`src/rtl/serial_add_ctrl.sv`:
```
// Bit-serial adder controller: one full-adder cell, built from two half adders,
// is time-shared over WIDTH cycles (LSB first) between a valid/ready requester
// and a valid/ready consumer.

module half_adder (
    input  logic a_i,
    input  logic b_i,
    output logic s_o,
    output logic c_o
);
    assign s_o = a_i ^ b_i;
    assign c_o = a_i & b_i;
endmodule

module serial_add_ctrl #(
    parameter int WIDTH = 8
) (
    input  logic             clk_i,
    input  logic             rst_i,
    input  logic             valid_i,
    output logic             ready_o,
    input  logic [WIDTH-1:0] a_i,
    input  logic [WIDTH-1:0] b_i,
    output logic             valid_o,
    input  logic             ready_i,
    output logic [WIDTH-1:0] sum_o,
    output logic             carry_o,
    output logic             busy_o
);
    localparam int CNT_W = $clog2(WIDTH + 1);
    localparam logic [CNT_W-1:0] LAST_BIT = CNT_W'(WIDTH - 1);

    typedef enum logic [1:0] {
        S_IDLE,
        S_RUN,
        S_DONE
    } state_t;

    state_t           state_q, state_d;
    logic [WIDTH-1:0] a_sh_q, a_sh_d;
    logic [WIDTH-1:0] b_sh_q, b_sh_d;
    logic [WIDTH-1:0] sum_q, sum_d;
    logic             carry_q, carry_d;
    logic [CNT_W-1:0] cnt_q, cnt_d;

    // Shared full-adder cell: the first half adder combines the operand bits,
    // the second folds in the running carry; either half may produce the carry.
    logic ha0_s, ha0_c, ha1_s, ha1_c;
    logic cell_s, cell_c;

    half_adder u_ha0 (.a_i(a_sh_q[0]), .b_i(b_sh_q[0]), .s_o(ha0_s), .c_o(ha0_c));
    half_adder u_ha1 (.a_i(ha0_s),     .b_i(carry_q),   .s_o(ha1_s), .c_o(ha1_c));

    assign cell_s = ha1_s;
    assign cell_c = ha0_c | ha1_c;

    // State and datapath registers; reset aborts any operation in flight.
    always_ff @(posedge clk_i or posedge rst_i) begin
        if (rst_i) begin
            state_q <= S_IDLE;
            a_sh_q  <= '0;
            b_sh_q  <= '0;
            sum_q   <= '0;
            carry_q <= 1'b0;
            cnt_q   <= '0;
        end else begin
            state_q <= state_d;
            a_sh_q  <= a_sh_d;
            b_sh_q  <= b_sh_d;
            sum_q   <= sum_d;
            carry_q <= carry_d;
            cnt_q   <= cnt_d;
        end
    end

    // Next-state and datapath sequencing: accept in IDLE, one bit per RUN cycle,
    // hold the result in DONE until the consumer takes it.
    always_comb begin
        state_d = state_q;
        a_sh_d  = a_sh_q;
        b_sh_d  = b_sh_q;
        sum_d   = sum_q;
        carry_d = carry_q;
        cnt_d   = cnt_q;
        case (state_q)
            S_IDLE: begin
                if (valid_i) begin
                    a_sh_d  = a_i;
                    b_sh_d  = b_i;
                    sum_d   = '0;
                    carry_d = 1'b0;
                    cnt_d   = '0;
                    state_d = S_RUN;
                end
            end
            S_RUN: begin
                a_sh_d            = a_sh_q >> 1;
                b_sh_d            = b_sh_q >> 1;
                sum_d             = sum_q >> 1;
                sum_d[WIDTH-1]    = cell_s;
                carry_d           = cell_c;
                cnt_d             = cnt_q + CNT_W'(1);
                if (cnt_q == LAST_BIT) begin
                    state_d = S_DONE;
                end
            end
            S_DONE: begin
                if (ready_i) begin
                    state_d = S_IDLE;
                end
            end
            default: begin
                state_d = S_IDLE;
            end
        endcase
    end

    // Handshake outputs follow the registered state; ready is masked while reset is held.
    assign ready_o = (state_q == S_IDLE) && !rst_i;
    assign valid_o = (state_q == S_DONE);
    assign busy_o  = (state_q != S_IDLE);
    assign sum_o   = sum_q;
    assign carry_o = carry_q;
endmodule

```
`config.mk`:
```
export PLATFORM = ihp-sg13g2
export DESIGN_NAME = serial_add_ctrl
export DESIGN_NICKNAME = d
export VERILOG_FILES = /design/src/rtl/serial_add_ctrl.sv
export SDC_FILE = /design/constraint.sdc
export NUM_CORES = 1
export LEC_CHECK = 0
export ABC_AREA = 1
export BUFFER_PORTS_ARGS = -buffer_cell sg13g2_buf_2
export CAP_MARGIN = 30
export CORE_MARGIN = 20
export CORE_UTILIZATION = 50
export DETAILED_ROUTE_END_ITERATION = 7
export PLACE_DENSITY_LB_ADDON = 0.1
export SLEW_MARGIN = 20
export SYNTH_ARGS = -nofsm -noshare
export SYNTH_HDL_FRONTEND = slang
export SYNTH_SLANG_ARGS = --single-unit
export TNS_END_PERCENT = 30
```
`constraint.sdc`:
```
create_clock -name clk_i -period 1.55 [get_ports clk_i]
set_clock_uncertainty 0.2 [all_clocks]
set_input_delay 0.31 -clock clk_i [delete_from_list [all_inputs] [get_ports clk_i]]
set_output_delay 0.31 -clock clk_i [all_outputs]
set_load 0.02 [all_outputs]
```
==> out/results.ini, run 1 <==
[yosys]
yosysWarnings = 1
synth_seq_area_share_pct = 57.4
syn_area_um2 = 2650
synth_fp_nets = 184
synth_top_area_cell = dfrbpq_1
synth_seq_cells = 31
syn_inst = 164
yosysTopAreaCellShare_pct = 57.4
synth_area_leaders = dfrbpq_1 (57%), o21ai_1 (8.6%), nand2_1 (7.1%), a21oi_1 (6.2%), nor2_1 (4.9%)
avgSynthCellArea_um2 = 16.1
synth_cell_types = 15

[detailed_routing]
wl_metal3_mm = 1.97
wire_per_inst_um = 21.5
route.detailed.drc = 0
ant_nets = 0
dr.pass1.iters = 4
first_iter_violations = 23
drt-metal2-wl_mm = 2.63
wirelength_mm = 4.64
top_layer_used = Metal4
metal4WireLength_um = 39
num_vias = 1173
vias_per_cell = 5.43

[grt]
grt_pass1_wl_mm = 7.68
antenna_found_initial = 0
grt_pass1_vias = 1257
grt_usage_pct = 5.64
globalRouteOverflowTotal = 0
grt_start_max_net_pins = 9

[worst_setup_path]
critical_path_required_ns = 1.43
start_kind = flip-flop
reg2regPathDepth = 7
crit_path_end = b_sh_q[3]$_DFFE_PP0P_
worstSetupPathType = reg2reg
path_max_fanout = 8
reg2reg_from = state_q[0]$_DFFE_PP0P_
regToRegSetupSlack_ns = 0.27
crit_start = state_q[0]$_DFFE_PP0P_
worstPathArrival_ns = 1.16
cp-end-kind = flip-flop
worst_r2r_endpoint = b_sh_q[3]$_DFFE_PP0P_

[power_and_ir_drop]
power_density_nw_per_um2 = 995
cellLeakagePower_nw = 127
ir_worst_vdd_uv = 7520

[cts]
cts_tree = built
cts-root-buf = buf_4
hold_buffers = 0
clockBufferDepth = 2
cts_setup_buffers = 0
htreeDepth = 3
cts.repair.resized = 0
path_clk_slew_ns = 0.04
insertion_delay_ns = 0.21
cts_buffers = 9
cts_num_sinks = 31

[sta]
setup_ws_ns = 0.266
setup_viol = 0
tightest_slew_ns = 0.221
relSlewSlack_pct = 91.2
drv_fanout = 0
fin_setup_tns_ns = 0
final.period_utilization_pct = 82.9
finalCriticalPeriod_ns = 1.28
max_freq_mhz = 779
hold_viol = 0
rsz0062_at_grt = false
maxSlewViolCount = 0

[final_layout]
layout_commonest_cell = buf_2
num_antenna_cells = 0
final.fill_count = 281
drive_above_1_share_pct = 21.8
mostFrequentLayoutCells = buf_2 (33), dfrbpq_1 (31), nand2_1 (26), o21ai_1 (25)
syn_to_final_growth_pct = 17.4
final_nets = 237

[die]
ioPinCount = 32
die_w_um = 113
die-area_um2 = 12700
coreArea_um2 = 4930
rows = 18
die_h_um = 113
tapCellCount = 0
initial_core_util_pct = 53.6

[job]
cap_violations = 0

[place]
io_buffers = 31
post-dp-hpwl_mm = 3.65
gp_congestion = 0.526
place_ws_ns = 0.240

[worst_hold_path]
hold_path.class = in2reg
worstHoldStart = b_i[7]

[run_status]
status = finished clean

## cells by family after synthesis
family / count (synthesis) / share of synthesized area [%]
compound gates: 44 / 15.3
buf+inv: 24 / 7.82
flops: 31 / 57.4
simple gates: 65 / 19.5
## final cells by class
| type | count | area (µm²) | area share [%] |
|---|---|---|---|
| Timing Repair Buffer | 50 | 439 | 14.1 |
| Sequential cell | 31 | 1520 | 48.9 |
| Multi-Input combinational cell | 109 | 920 | 29.6 |
| Clock buffer | 9 | 131 | 4.21 |
| Inverter | 16 | 90.7 | 2.92 |
| Clock inverter | 1 | 5.44 | 0.175 |
## worst max-delay path, stage by stage, from the launching register on
cell	delay, ns
dfrbpq_1	0.23
inv_2	0.08
nor2_2	0.16
buf_2	0.18
buf_8	0.11
nand2b_1	0.05
o21ai_1	0.05
a21oi_1	0.10
## worst min path at each step
stage	cells past startpoint	end	slack, ns
floorplan	2	cnt_q[2]$_DFFE_PP0P_	0.06
global placement	2	cnt_q[2]$_DFFE_PP0P_	0.08
detailed placement	2	cnt_q[2]$_DFFE_PP0P_	0.08
CTS	3	a_sh_q[7]$_DFFE_PP0P_	0.06
global route	3	a_sh_q[7]$_DFFE_PP0P_	0.06
finish	3	b_sh_q[7]$_DFFE_PP0P_	0.07
## metrics by stage
step | hold WS [ns] | utilization [%] | area [µm²] | power [mW] | cells
after CTS | 0.0597 | 63.0 | 3100 | 3.12 | 216
final | 0.0701 | 63.0 | 3100 | 3.09 | 216
after global placement | 0.0828 | 60.2 | 2970 | 2.66 | 206
after detailed placement | 0.0755 | 60.2 | 2970 | 2.71 | 206
after floorplan | 0.0617 | - | 2650 | 2.44 | 164
after global routing | 0.0617 | 63.0 | 3100 | 3.31 | 216
## report_power, final
part / internal (mW) / total (mW) / switching, mW
clock: 0.214 / 0.397 / 0.183
sequential: 1.59 / 1.72 / 0.130
combinational: 0.406 / 0.975 / 0.569
## layer usage
layer   up-vias  global-route usage (%)
Metal4        0                       0
Metal5        -                       0
Metal1      658                       -
Metal2      508                    15.0
Metal3        7                    8.42
## synth_stat cells
cell type   n
buf_8       3
a21oi_2     1
inv_1      14
buf_2       5
inv_2       2
dfrbpq_1   31
or3_1       1
a21oi_1    18
nor2_1     18
nand2_1    26
o21ai_1    25
nor2_2      1
nand2b_1   13
nor2b_1     1
nand3_1     5
## flip-flops by register name, indices dropped and copies added (netlist names)
name,cells
sum_o,8
b_sh_q,8
state_q,2
a_sh_q,8
cnt_q,4
carry_o,1
Power figures use the tool's default switching activity.
==> run 2, diff against run 1 <==
ABC_AREA = 0   (was 1)
CORE_UTILIZATION = 49   (was 50)
clock period = 1.1 ns   (was 1.55 ns; I/O delays follow)
==> run 2 against run 1 <==
  * The flow now finishes with violations (negative setup slack)
  * Core utilization up 0.92 points
  * Highest routed layer unchanged
  * Via count fell by 8.8%
  * Synthesized area up 3.6%
  * Clock-buffer cell count stayed put
  * Wire length rose by 0.86%
  * Global-route usage decreased by 0.52 points
  * Total power rose by 48%
  * Critical path type is now reg2out
  * Largest power group unchanged
  * Register-to-register slack got worse by 0.30 ns
  * Sequential share of layout area shrank 4.3 points
  * Final cell count down 13%
  * Sequential cell count did not move
  * Worst setup slack worse by 0.32 ns
==> out/results.ini, run 2 <==
[run_status]
status = finished with violations
failed_checks = negative setup slack

[sta]
tightest_slew_ns = 0.172
fin_setup_tns_ns = -0.392
relSlewSlack_pct = 93.1
max_freq_mhz = 864
drv_fanout = 0
rsz0062_at_grt = true
setup_ws_ns = -0.0578
setup_viol = 23
holdWs_ns = 0.0812
hold_viol = 0
final.period_utilization_pct = 105
finalCriticalPeriod_ns = 1.16
maxSlewViolCount = 0

[cts]
cts_tree = built
clockBufferDepth = 2
cts_buffers = 9
cts-root-buf = buf_4
htreeDepth = 3
cts_num_sinks = 31
path_clk_slew_ns = 0.04
insertion_delay_ns = 0.22

[place]
placedInstanceArea_um2 = 3050
io_buffers = 31
place_inst = 164
gp_congestion = 0.479
post-dp-hpwl_mm = 3.34

[worst_setup_path]
worst_path_largest_cell_delay_ns = 0.19
regToRegSetupSlack_ns = -0.03
worstPathArrival_ns = 0.74
path_max_fanout = 4
critical_path_required_ns = 0.68
worstSetupPathType = reg2out
crit_path_end = ready_o
crit_start = state_q[1]$_DFFE_PP0P_
worst_r2r_endpoint = a_sh_q[2]$_DFFE_PP0P_
start_kind = flip-flop
slowest_stage = dfrbpq_2
cp_cell_sequence = buf_8 > nor2_2 > inv_2 > nor2_2 > buf_8
reg2reg_from = state_q[1]$_DFFE_PP0P_
reg2regPathDepth = 5
cp-end-kind = output port

[die]
die_w_um = 115
ioPinCount = 32
die_h_um = 115
coreArea_um2 = 5340
tapCellCount = 0
initial_core_util_pct = 51.3
rows = 19
die-area_um2 = 13200

[detailed_routing]
dr.pass1.iters = 4
num_vias = 1070
wire_per_inst_um = 24.8
ant_nets = 0
vias_per_cell = 5.66
route.detailed.drc = 0
wirelength_mm = 4.68
first_iter_violations = 38

[job]
cap_violations = 0

[yosys]
yosys.area_share.simple_pct = 9.54
yosysWarnings = 1
syn_inst = 121
synth.most_common_cell = dfrbpq_1
synth_seq_cells = 31
synth_area_leaders = dfrbpq_1 (55%), mux2_1 (20%), a21o_1 (3.7%), buf_8 (3.4%), o21ai_1 (3.3%)
syn_area_um2 = 2740
yosysTopAreaCellShare_pct = 55.4
synth_xor_area_share_pct = 1.59
synth_seq_area_share_pct = 55.4
ys.flop_type = dfrbpq_1
synth_commonest_cells = dfrbpq_1 (31), mux2_1 (30), o21ai_1 (10), a21o_1 (8), and2_1 (7)
synth_top_area_cell = dfrbpq_1
synth_fp_nets = 141
synth_cell_types = 22
synth_compound_area_share_pct = 7.35
muxShareOfSynthArea_pct = 19.9
avgSynthCellArea_um2 = 22.6
synth_comb_area_leader = multiplexers

[grt]
globalRouteOverflowTotal = 0
grt_usage_pct = 5.12
grt_pass1_vias = 1091
grt_start_max_net_pins = 9
grt_pass1_wl_mm = 7.01
antenna_found_initial = 0

[final_layout]
instances_no_fill = 189
final_area_um2 = 3410
layout_commonest_cell = buf_2
syn_to_final_growth_pct = 24.6
drive_above_1_share_pct = 32.8
num_antenna_cells = 0
mostFrequentLayoutCells = buf_2 (36), mux2_1 (30), dfrbpq_1 (29), buf_1 (16), buf_4 (12)
post-route-util_pct = 63.9
final_nets = 210

[power_and_ir_drop]
p_int_mw = 3.48
share_comb_of_total_power_pct = 34.3
cellLeakagePower_nw = 147
power_density_nw_per_um2 = 1340
swShare_pct = 23.8
ir_worst_vdd_uv = 16600
p_seq_share_pct = 53.3
p_sw_mw = 1.09
clockPowerShare_pct = 12.4

[worst_hold_path]
hold_path.class = in2async

## run 2: final cells by class
class                           count  area [µm²]
Inverter                            3        20.0
Clock inverter                      1        5.44
Fill cell                         259        1930
Clock buffer                        9         131
Multi-Input combinational cell     81        1070
Sequential cell                    31        1520
Timing Repair Buffer               64         670
## run 2: per-layer routing
metal | GRT usage (%) | vias up | wire, µm
Metal1 | - | 582 | -
Metal2 | 14.2 | 467 | 2760
Metal3 | 7.16 | 21 | 1820
Metal4 | 0 | 0 | 105
Metal5 | 0 | - | 0
## run 2: worst min-delay path by stage
stage                           from                    end  slack [ns]  cells past startpoint
2_1_floorplan  a_sh_q[7]$_DFFE_PP0P_  a_sh_q[7]$_DFFE_PP0P_        0.07                      2
3_3_place_gp   b_sh_q[7]$_DFFE_PP0P_  b_sh_q[7]$_DFFE_PP0P_        0.09                      2
3_5_place_dp   a_sh_q[7]$_DFFE_PP0P_  a_sh_q[7]$_DFFE_PP0P_        0.10                      2
4_1_cts                        rst_i   sum_o[7]$_DFFE_PP0P_        0.08                      2
5_1_grt                        rst_i  b_sh_q[6]$_DFFE_PP0P_        0.07                      2
6_report                       rst_i   sum_o[7]$_DFFE_PP0P_        0.08                      2
## run 2: what timing repair did
item | in CTS | in global routing
setup buffers | 6 | 7
setup endpoints to repair | 3 | 27
endpoints found under the hold margin | 3 | 0
gates resized for setup | 10 | 4
hold buffers | 4 | 0
pin swaps | 4 | 2
## run 2: logic make-up (layout without fill, tap and decap cells)
group / count (synthesis) / count (layout)
mux: 30 / 30
simple gates: 29 / 29
compound gates: 19 / 19
flops: 31 / 31
xor+xnor: 3 / 3
buf+inv: 9 / 77
## run 2: worst max-delay path, delay by kind of cell (launching register included)
kind | cells | cell delay [ns]
buffers and inverters | 3 | 0.20
flip-flops | 1 | 0.19
AND/OR/NAND/NOR | 2 | 0.13
## run 2: per-stage QoR
step	total power, mW	setup WS, ns
CTS	4.53	-0.0601
finish	4.57	-0.0578
global placement	3.84	0.0117
global route	4.78	-0.108
floorplan	3.58	0.0310
detailed placement	3.88	0.000103
## run 2: power by group through the flow
| stage | registers (mW) | logic [mW] | clock network [mW] |
|---|---|---|---|
| after floorplan | 2.47 | 1.11 | 0 |
| after global placement | 2.43 | 1.41 | 0 |
| after detailed placement | 2.44 | 1.44 | 0 |
| after CTS | 2.44 | 1.52 | 0.577 |
| after global routing | 2.47 | 1.69 | 0.619 |
| final | 2.43 | 1.57 | 0.566 |
